==> src/rtl/tag_pkg.sv <==
// Shared types and constants for the tag check scheduler.
// Holds the key width, key reset value, FSM states and rotate helper.
package tag_pkg;

  localparam int KEY_W = 16;
  localparam logic [KEY_W-1:0] KEY_RESET = 16'hDEAD;

  typedef enum logic [1:0] {
    IDLE,
    COMPUTE,
    RESP
  } state_t;

  // bsz is a power of two, so the modulo reduces to a mask
  function automatic logic [2:0] rot_amt(
    input logic [KEY_W-1:0] key,
    input int               blk,
    input int               bsz
  );
    logic [2:0] r;
    r = key[3*blk +: 3];
    return r & 3'(bsz - 1);
  endfunction

endpackage

==> src/rtl/tag_compute.sv <==
// Combinational memory-tag function: flip, rotate and XOR four blocks.
// Shared by all requesters through the scheduler's latched operands.
module tag_compute
  import tag_pkg::*;
#(
  parameter int DATA_SIZE  = 32,
  parameter int BLOCK_SIZE = DATA_SIZE/4
)(
  input  logic [DATA_SIZE-1:0]  i_data,
  input  logic [KEY_W-1:0]      i_key,
  output logic [BLOCK_SIZE-1:0] o_tag
);

  logic [BLOCK_SIZE-1:0]   w_blk;
  logic [2*BLOCK_SIZE-1:0] w_dbl;

  always_comb begin
    o_tag = '0;
    w_blk = '0;
    w_dbl = '0;
    for (int i = 0; i < 4; i++) begin
      w_blk = i_data[i*BLOCK_SIZE +: BLOCK_SIZE]
            ^ {BLOCK_SIZE{i_key[i]}};
      w_dbl = {w_blk, w_blk} << rot_amt(i_key, i, BLOCK_SIZE);
      o_tag = o_tag ^ w_dbl[2*BLOCK_SIZE-1 -: BLOCK_SIZE];
    end
  end

endmodule

==> src/rtl/tag_check_scheduler.sv <==
// Round-robin scheduler sharing one tag unit; owns the secret key.
// Optional mismatch counter: define TAG_MISMATCH_COUNT_EN.
module tag_check_scheduler #(
  parameter int NUM_REQ    = 4,
  parameter int DATA_SIZE  = 32,
  parameter int BLOCK_SIZE = DATA_SIZE/4,
  parameter logic [tag_pkg::KEY_W-1:0] KEY_RESET =
    tag_pkg::KEY_RESET
)(
  input  logic                          clk,
  input  logic                          reset_n,
  input  logic [NUM_REQ-1:0]            req_valid,
  output logic [NUM_REQ-1:0]            req_ready,
  input  logic [NUM_REQ*DATA_SIZE-1:0]  req_data,
  input  logic [NUM_REQ*BLOCK_SIZE-1:0] req_tag,
  output logic                          resp_valid,
  input  logic                          resp_ready,
  output logic [$clog2(NUM_REQ)-1:0]    resp_id,
  output logic [BLOCK_SIZE-1:0]         resp_tag,
  output logic                          resp_match,
  input  logic                          cfg_key_valid,
  input  logic [15:0]                   cfg_key,
  output logic                          cfg_key_ready
`ifdef TAG_MISMATCH_COUNT_EN
  ,
  input  logic                          mismatch_clr,
  output logic [15:0]                   mismatch_cnt
`endif
);

  import tag_pkg::*;

  localparam int IDW = $clog2(NUM_REQ);

  state_t                r_state;
  state_t                w_next;
  logic [KEY_W-1:0]      r_key;
  logic [KEY_W-1:0]      r_opkey;
  logic [IDW-1:0]        r_last;
  logic [IDW-1:0]        r_id;
  logic [IDW-1:0]        w_win;
  logic [IDW-1:0]        w_sel;
  logic [DATA_SIZE-1:0]  r_data;
  logic [BLOCK_SIZE-1:0] r_exp;
  logic [BLOCK_SIZE-1:0] r_tag;
  logic [BLOCK_SIZE-1:0] w_tag;
  logic                  r_match;
  logic                  w_any;
  logic                  w_grant;
  logic                  w_key_wr;

  // descending scan so the smallest offset past r_last wins
  always_comb begin
    w_any = 1'b0;
    w_win = '0;
    w_sel = '0;
    for (int k = NUM_REQ; k >= 1; k--) begin
      w_sel = IDW'((int'(r_last) + k) % NUM_REQ);
      if (req_valid[w_sel]) begin
        w_any = 1'b1;
        w_win = w_sel;
      end
    end
  end

  always_comb begin
    w_next        = r_state;
    req_ready     = '0;
    cfg_key_ready = 1'b0;
    w_grant       = 1'b0;
    w_key_wr      = 1'b0;
    unique case (r_state)
      IDLE: begin
        if (cfg_key_valid) begin
          cfg_key_ready = 1'b1;
          w_key_wr      = 1'b1;
        end else if (w_any) begin
          w_grant          = 1'b1;
          req_ready[w_win] = 1'b1;
          w_next           = COMPUTE;
        end
      end
      COMPUTE: w_next = RESP;
      RESP: begin
        if (resp_ready) w_next = IDLE;
      end
      default: w_next = IDLE;
    endcase
  end

  always_ff @(posedge clk or negedge reset_n) begin
    if (!reset_n) begin
      r_state <= IDLE;
      r_key   <= KEY_RESET;
      r_opkey <= KEY_RESET;
      r_last  <= IDW'(NUM_REQ - 1);
      r_id    <= '0;
      r_data  <= '0;
      r_exp   <= '0;
      r_tag   <= '0;
      r_match <= 1'b0;
    end else begin
      r_state <= w_next;
      if (w_key_wr) r_key <= cfg_key;
      if (w_grant) begin
        r_last  <= w_win;
        r_id    <= w_win;
        r_opkey <= r_key;
        r_data  <= req_data[w_win*DATA_SIZE +: DATA_SIZE];
        r_exp   <= req_tag[w_win*BLOCK_SIZE +: BLOCK_SIZE];
      end
      if (r_state == COMPUTE) begin
        r_tag   <= w_tag;
        r_match <= (w_tag == r_exp);
      end
    end
  end

  tag_compute #(
    .DATA_SIZE  (DATA_SIZE),
    .BLOCK_SIZE (BLOCK_SIZE)
  ) u_tag (
    .i_data (r_data),
    .i_key  (r_opkey),
    .o_tag  (w_tag)
  );

  assign resp_valid = (r_state == RESP);
  assign resp_id    = r_id;
  assign resp_tag   = r_tag;
  assign resp_match = r_match;

`ifdef TAG_MISMATCH_COUNT_EN
  logic [15:0] r_mcnt;

  always_ff @(posedge clk or negedge reset_n) begin
    if (!reset_n) begin
      r_mcnt <= '0;
    end else if (mismatch_clr) begin
      r_mcnt <= '0;
    end else if (resp_valid && resp_ready && !r_match
                 && r_mcnt != 16'hFFFF) begin
      r_mcnt <= r_mcnt + 16'd1;
    end
  end

  assign mismatch_cnt = r_mcnt;
`endif

endmodule
==> config.mk <==
export PLATFORM = asap7
export DESIGN_NAME = tag_check_scheduler
export DESIGN_NICKNAME = d
export VERILOG_FILES = /design/src/rtl/tag_pkg.sv /design/src/rtl/tag_compute.sv /design/src/rtl/tag_check_scheduler.sv
export SDC_FILE = /design/constraint.sdc
export NUM_CORES = 1
export LEC_CHECK = 0
export ABC_AREA = 1
export BUFFER_PORTS_ARGS = -buffer_cell BUFx2_ASAP7_75t_R
export CAP_MARGIN = 20
export CORE_MARGIN = 1
export CORE_UTILIZATION = 43
export CORNER = TC
export DETAILED_ROUTE_END_ITERATION = 7
export GPL_ROUTABILITY_DRIVEN = 0
export PLACE_DENSITY = 0.7
export SLEW_MARGIN = 10
export SYNTH_ARGS = -nofsm -noshare
export SYNTH_HDL_FRONTEND = slang
export SYNTH_SLANG_ARGS = --single-unit
==> constraint.sdc <==
# times in ps, capacitances in fF
create_clock -name clk -period 840 [get_ports clk]
set_input_delay 168 -clock clk [delete_from_list [all_inputs] [get_ports clk]]
set_output_delay 168 -clock clk [all_outputs]
set_load 2 [all_outputs]
==> impl_metrics.env, run 1 <==
export IMPL_outcome="completed"
export IMPL_rsz0062_at_grt="false"
export IMPL_max_freq_mhz=1450
export IMPL_fp_dieH_um=18.9
export IMPL_critPathLaunchType="input pin"
export IMPL_required_ps=672
export IMPL_fin_tns_setup_ps=0
export IMPL_core_um2=281
export IMPL_clk_pin_slew_ps=25
export IMPL_drive_above_1_share_pct=33.7
export IMPL_syn_inst=1014
export IMPL_syn2layout_area_growth_pct=14.8
export IMPL_die_area_um2=356
export IMPL_grt_remaining_overflow=0
export IMPL_grt_max_degree=61
export IMPL_first_pass_iters=4
export IMPL_clock_sinks=79
export IMPL_synth_seq_cells=79
export IMPL_dieWidth_um=18.9
export IMPL_ys_types=25
export IMPL_holdBufCountCts=0
export IMPL_io_pins=201
export IMPL_dr_total_vias=9340
export IMPL_synth_seq_area_share_pct=24.5
export IMPL_dp_hpwl_mm=2.15
export IMPL_yosysWarnings=1
export IMPL_postCtsSetupRepairBufs=0
export IMPL_setup_viol=0
export IMPL_initial_core_util_pct=43.5
export IMPL_slew_viol_final=0
export IMPL_period_share_pct=82.1
export IMPL_path_class="input pin to output pin"
export IMPL_synth_top_area_share_pct=24.5
export IMPL_drtIter0Drc=127
export IMPL_ys_async_sr_fraction_pct=100
export IMPL_min_path_type="flop to flop"
export IMPL_cts_tree="built"
export IMPL_ant_nets=0
export IMPL_worstSetupEndpointType="output pin"
export IMPL_grt_pass1_vias=8834
export IMPL_grt_usage_pct=9.28
export IMPL_syn_area_per_cell_um2=0.121
export IMPL_cts_resized=0
export IMPL_rows=62
export IMPL_cts_buffers_inserted=9
export IMPL_htree_levels=3
export IMPL_via_per_inst=6.81
export IMPL_drv_cap=0
export IMPL_synth_most_common_cell="OAI21x1"
export IMPL_synthFlopType="DFFASRHQNx1"
export IMPL_clock_latency_ps=67
export IMPL_syn_cell_area_um2=122
export IMPL_io_buffers=196
export IMPL_worst_pin_slew_ps=263
export IMPL_synthTopCellsByCount="OAI21x1, AOI21x1, NOR2x1, NAND2x1, OA21x2"
export IMPL_cts_buffer_depth=2
export IMPL_root_buffer="BUFx4"
export IMPL_fill_cells=1584
export IMPL_antenna_cells=0
export IMPL_post_drt_wl_per_cell_um=1.95
export IMPL_yosys_area_top_type="DFFASRHQNx1"
export IMPL_critPathMaxFanout=25
export IMPL_timing_final_crit_period_ps=690
export IMPL_drc=0
export IMPL_slew_headroom_pct=17.9
export IMPL_nNetsFinal=1427
export IMPL_grt_pass1_wl_mm=4.32
export IMPL_r2r_slack_ps=269
export IMPL_synth_top_cells_by_area="DFFASRHQNx1, OAI21x1, AOI21x1, NOR2x1, NAND2x1"
export IMPL_cp_arrival_ps=522
export IMPL_skew_ps=4.89
export IMPL_finalHoldViolations=0
export IMPL_wl_mm=2.67
worst max-delay path: stages:
cell	delay, ps
BUFx2	19
AND2x2	20
AO21x1	26
AND2x2	23
AO21x2	29
AOI21x1	17
NOR2x1	12
AO21x2	74
INVx3	66
AND3x1	37
BUFx2	22
final cells by class:
class | count | area [um2] | share of cell area (%)
repair buffers | 204 | 15.1 | 10.8
flip-flops and latches | 79 | 29.9 | 21.3
inverters | 68 | 3.13 | 2.23
tie cells | 79 | 3.46 | 2.46
clock inverters | 4 | 0.321 | 0.228
well taps | 124 | 3.62 | 2.57
clock buffers | 12 | 1.40 | 0.996
multi-input cells | 802 | 83.6 | 59.5
layer usage:
| layer | GRT usage [%] | vias to the layer above | part of all wire [%] | wire length [um] |
|---|---|---|---|---|
| M4 | 2.81 | 150 | 9.5 | 253 |
| M6 | 0 | 0 | 0 | 0 |
| M7 | 0 | - | 0 | 0 |
| M2 | 21.8 | 4953 | 38 | 1030 |
| M3 | 17.0 | 479 | 45 | 1220 |
| M5 | 4.13 | 0 | 6.7 | 178 |
| M1 | - | 3758 | - | - |
cell usage in the layout (no fill, tap or decap), types with 12 or more instances in the layout:
cell type	n
BUFx2	196
OA21x2	94
XOR2x2	20
DFFASRHQNx1	79
NAND2x1	112
INVx1	58
XNOR2x2	24
NOR2x1	128
AOI21x1	139
OAI21x1	151
AND3x1	12
AO21x1	56
AND2x2	49
TIEHIx1	79
path summary, 6_finish.rpt:
path                       cells past startpoint           end    startpoint
max                                           11  req_ready[3]  req_valid[3]
min                                            2    resp_match    resp_match
max reg2reg                                   12      r_exp[0]     r_last[0]
min reg2reg                                    2    resp_match    resp_match
max in group asynchronous                      2      r_key[0]       reset_n
min in group asynchronous                      1     r_data[1]       reset_n
state kept, by name, summed over array words and instances, names as in the netlist:
signal,cells
r_key,12
r_last,2
resp_id,2
resp_match,1
r_exp,8
resp_tag,8
r_opkey,12
r_data,32
r_state,2
logic make-up (layout without fill, tap and decap cells):
logic type | after synthesis | count (layout) | share of synthesized area (%)
xor gates and xnor gates | 46 | 46 | 6.05
DFF | 79 | 79 | 24.5
buffers and inverters | 132 | 288 | 7.23
and+or+nand+nor | 312 | 312 | 22.4
other | 1 | 79 | 0.0357
AOI/OAI and AO/OA | 444 | 444 | 39.8
stage by stage:
stage                     hold slack (ps)  std cells  instance area [um2]  worst slack, ps  util (%)
after floorplan                      66.7       1092                  126              259         -
after global placement               69.7       1356                  139              153      49.4
after detailed placement             69.7       1356                  139              152      49.4
after CTS                            68.7       1372                  141              152      50.0
after global routing                 70.0       1372                  141              138      50.0
final                                67.8       1372                  141              150      50.0
Power of run 1 is not shown: default switching activity piles up to over one toggle a cycle in this logic, so the estimate is an artifact.
==> inputs of run 2 (changes only) <==
==> constraint.sdc (replaced) <==
# times in ps, capacitances in fF
create_clock -name clk -period 650 [get_ports clk]
set_input_delay 130 -clock clk [delete_from_list [all_inputs] [get_ports clk]]
set_output_delay 130 -clock clk [all_outputs]
set_load 2 [all_outputs]
==> impl_metrics.env, run 2 (synthesis results as in run 1) <==
export IMPL_outcome="completed"
export IMPL_cts_buffers_inserted=9
export IMPL_largest_reg_flops=32
export IMPL_worstSetupEndpointType="output pin"
export IMPL_setup_viol=0
export IMPL_core_um2=281
export IMPL_slew_viol_final=0
export IMPL_final_core_util_pct=50.1
export IMPL_min_to="resp_tag[4]"
export IMPL_initial_core_util_pct=43.5
export IMPL_first_pass_iters=4
export IMPL_final_cell_area_um2=141
export IMPL_largestRegisters="r_data (32), r_key (12), r_opkey (12)"
export IMPL_grt_pass1_wl_mm=4.26
export IMPL_r2r_slack_ps=150
export IMPL_io_pins=201
export IMPL_nNetsFinal=1431
export IMPL_die_area_um2=356
export IMPL_grt_max_degree=61
export IMPL_use_m3_pct=16.7
export IMPL_critPathLaunchType="flop"
export IMPL_drc=0
export IMPL_drive_above_1_share_pct=33.8
export IMPL_dr_total_vias=9235
export IMPL_m4_usage_pct=3.01
export IMPL_m2_usage_pct=21.2
export IMPL_max_freq_mhz=1750
export IMPL_top_usage_layer="M2"
export IMPL_ant_nets=0
export IMPL_cts_resized=0
export IMPL_root_buffer="BUFx4"
export IMPL_via_per_inst=6.72
export IMPL_post_drt_wl_per_cell_um=1.90
export IMPL_drtIter0Drc=183
export IMPL_hp_start="resp_tag[4]"
export IMPL_syn2layout_area_growth_pct=15.1
export IMPL_holdBufCountCts=0
export IMPL_grt_usage_pct=9.08
export IMPL_rsz0062_at_grt="false"
export IMPL_r2r_start="r_opkey[2]"
export IMPL_required_ps=520
export IMPL_fin_tns_setup_ps=0
export IMPL_wl_mm=2.61
export IMPL_largest_register="r_data"
export IMPL_reg2reg_depth=12
export IMPL_fp_dieH_um=18.9
export IMPL_fin_cells=1375
export IMPL_timing_final_crit_period_ps=571
export IMPL_htree_levels=3
export IMPL_dp_hpwl_mm=2.15
export IMPL_grt_pass1_vias=8830
export IMPL_clock_sinks=79
export IMPL_timing_rr_end="resp_match"
export IMPL_min_path_type="flop to flop"
export IMPL_final_cell_mix="BUFx2, OAI21x1, AOI21x1, NOR2x1, NAND2x1"
export IMPL_path_class="flop to output pin"
export IMPL_slew_headroom_pct=32.1
export IMPL_finalHoldViolations=0
export IMPL_worst_pin_slew_ps=217
export IMPL_drv_cap=0
export IMPL_period_share_pct=87.9
export IMPL_io_buffers=196
export IMPL_whs_path_depth=2
export IMPL_clock_latency_ps=66
export IMPL_placedCellCount=1360
export IMPL_cts_tree="built"
export IMPL_cp_arrival_ps=441
export IMPL_critPathMaxFanout=28
export IMPL_postCtsSetupRepairBufs=0
export IMPL_grt_remaining_overflow=0
export IMPL_clk_pin_slew_ps=24
export IMPL_final_common_cell="BUFx2"
export IMPL_cts_buffer_depth=2
export IMPL_antenna_cells=0
export IMPL_place_area_um2=139
export IMPL_skew_ps=4.32
export IMPL_rows=62
export IMPL_dieWidth_um=18.9
## run 2: cell types whose count changed in the layout (fill, tap and decap cells not counted), sizes merged
cell	delta
INV	-2
BUF	+5
## run 2: worst max-delay path by stage
stage                      start  slack [ps]      endpoint  depth (start not counted)
finish                 r_last[0]          79  req_ready[3]                         10
global route           r_last[0]          59  req_ready[3]                         10
CTS                    r_last[0]          76  req_ready[3]                         10
detailed placement  req_valid[3]          98  req_ready[3]                         11
global placement    req_valid[3]         101  req_ready[3]                         11
floorplan           req_valid[3]         145  req_ready[0]                         10
## run 2: area by class of cell
class	count	area, um2
Clock buffer	13	1.47
Tie cell	79	3.46
Timing Repair Buffer	208	15.5
Clock inverter	2	0.160
Inverter	68	3.13
Multi-Input combinational cell	802	83.6
Fill cell	1577	140
Sequential cell	79	29.9
Tap cell	124	3.62
## run 2: per-layer routing
metal / routed length [um] / share of wire, %
M5: 168 / 6.4
M2: 1010 / 39
M3: 1200 / 46
M7: 0 / 0
M6: 0 / 0
M4: 240 / 9.2
## run 2: critical path, stage by stage, from the launching register on
cell         delay (ps)
DFFASRHQNx1          87
AND2x2               35
AO21x1               26
AND2x2               23
AO21x2               29
AOI21x1              18
NOR2x1               12
AO21x2               37
INVx3                45
AND3x1               36
BUFx2                22
## run 2: metrics by stage
stage / setup slack, ps / hold WS (ps)
after CTS: 76.2 / 69.5
after global routing: 59.4 / 71.1
after global placement: 101 / 69.9
after floorplan: 145 / 66.7
final: 78.9 / 68.6
after detailed placement: 97.6 / 69.9
Power of run 2 is left out for the same reason.
==> inputs of run 3 (changes only) <==
==> constraint.sdc (replaced) <==
# times in ps, capacitances in fF
create_clock -name clk -period 640 [get_ports clk]
set_input_delay 128 -clock clk [delete_from_list [all_inputs] [get_ports clk]]
set_output_delay 128 -clock clk [all_outputs]
set_load 2 [all_outputs]
==> impl_metrics.env, run 3 (synthesis results as in run 1) <==
export IMPL_cp_arrival_ps=441
export IMPL_grt_pass1_wl_mm=4.37
export IMPL_largestRegisters="r_data (32), r_key (12), r_opkey (12)"
export IMPL_timing_final_crit_period_ps=569
export IMPL_clk_pin_slew_ps=26
export IMPL_fp_dieH_um=18.9
export IMPL_final_common_cell="BUFx2"
export IMPL_period_share_pct=88.9
export IMPL_final_cell_mix="BUFx2, OAI21x1, AOI21x1, NOR2x1, NAND2x1"
export IMPL_nNetsFinal=1434
export IMPL_required_ps=512
export IMPL_wl_mm=2.67
export IMPL_wl_m2_um=992
export IMPL_cts_tree="built"
export IMPL_critPathLaunchType="flop"
export IMPL_use_m3_pct=18.1
export IMPL_initial_core_util_pct=43.5
export IMPL_rows=62
export IMPL_outcome="completed"
export IMPL_worstSetupEndpointType="output pin"
export IMPL_min_path_type="flop to flop"
export IMPL_finalHoldViolations=0
export IMPL_top_usage_layer="M2"
export IMPL_drtIter0Drc=183
export IMPL_rsz0062_at_grt="false"
export IMPL_largest_reg_flops=32
export IMPL_drive_above_1_share_pct=34.0
export IMPL_grt_remaining_overflow=0
export IMPL_core_um2=281
export IMPL_fill_cells=1565
export IMPL_cts_buffer_depth=2
export IMPL_dr_total_vias=9359
export IMPL_drv_cap=0
export IMPL_postCtsSetupRepairBufs=0
export IMPL_antenna_cells=0
export IMPL_slew_viol_final=0
export IMPL_place_ws_ps=96.8
export IMPL_drc=0
export IMPL_clock_sinks=79
export IMPL_htree_levels=3
export IMPL_fin_tns_setup_ps=0
export IMPL_grt_max_degree=61
export IMPL_path_class="flop to output pin"
export IMPL_first_pass_iters=3
export IMPL_holdBufCountCts=0
export IMPL_holdWs_ps=68.1
export IMPL_grt_usage_pct=9.35
export IMPL_worst_pin_slew_ps=213
export IMPL_final_core_util_pct=50.2
export IMPL_critPathMaxFanout=14
export IMPL_setup_ws_ps=70.8
export IMPL_io_pins=201
export IMPL_routed_wl_m4_um=261
export IMPL_post_drt_wl_per_cell_um=1.93
export IMPL_die_area_um2=356
export IMPL_grt_pass1_vias=9262
export IMPL_cts_buffers_inserted=9
export IMPL_m2_usage_pct=20.8
export IMPL_syn2layout_area_growth_pct=15.4
export IMPL_ant_nets=0
export IMPL_slew_headroom_pct=33.3
export IMPL_wl_m3_mm=1.25
export IMPL_setup_viol=0
export IMPL_cts_resized=0
export IMPL_clock_latency_ps=67
export IMPL_m4_usage_pct=3.06
export IMPL_root_buffer="BUFx4"
export IMPL_skew_ps=4.64
export IMPL_dp_hpwl_mm=2.19
export IMPL_largest_register="r_data"
export IMPL_dieWidth_um=18.9
export IMPL_io_buffers=196
export IMPL_via_per_inst=6.79
export IMPL_max_freq_mhz=1760
## run 3: layout make-up
class,count,area (um2),share of cell area [%]
well taps,124,3.62,2.56
inverters,68,3.13,2.22
multi-input cells,802,83.6,59.2
tie cells,79,3.46,2.45
repair buffers,211,15.7,11.1
flip-flops and latches,79,29.9,21.2
clock buffers,13,1.47,1.04
clock inverters,3,0.292,0.207
## run 3: final timing paths
path / slack (ps) / cells past startpoint / startpoint / endpoint
setup reg to reg: 147 / 12 / r_last[0] / r_exp[2]
hold / removal: 68 / 2 / resp_match / resp_match
min in group asynchronous: 80 / 1 / reset_n / r_state[0]
hold reg to reg: 68 / 2 / resp_match / resp_match
setup / recovery: 71 / 9 / r_last[0] / req_ready[1]
max in group asynchronous: 442 / 2 / reset_n / r_data[24]
## run 3: per-stage QoR
stage | cell area, um2 | std cells
2_1_floorplan | 126 | 1092
3_3_place_gp | 139 | 1363
3_5_place_dp | 139 | 1363
4_1_cts | 141 | 1379
5_1_grt | 141 | 1379
6_report | 141 | 1379
## run 3: critical path, cell delays in order (launching register included)
cell and delay, ps:
DFFASRHQNx1 88, AND2x2 35, AO21x1 25, AND2x2 23
AO221x1 32, NAND2x1 11, AO21x2 52, INVx2 47
AND2x2 35, BUFx2 21
## run 3: routing by layer
layer,part of all wire [%],up-vias
M1,-,3773
M2,37,4946
M3,47,484
M4,9.8,150
M5,6.1,4
M6,0,2
M7,0.037,-
Power of run 3 is left out for the same reason.
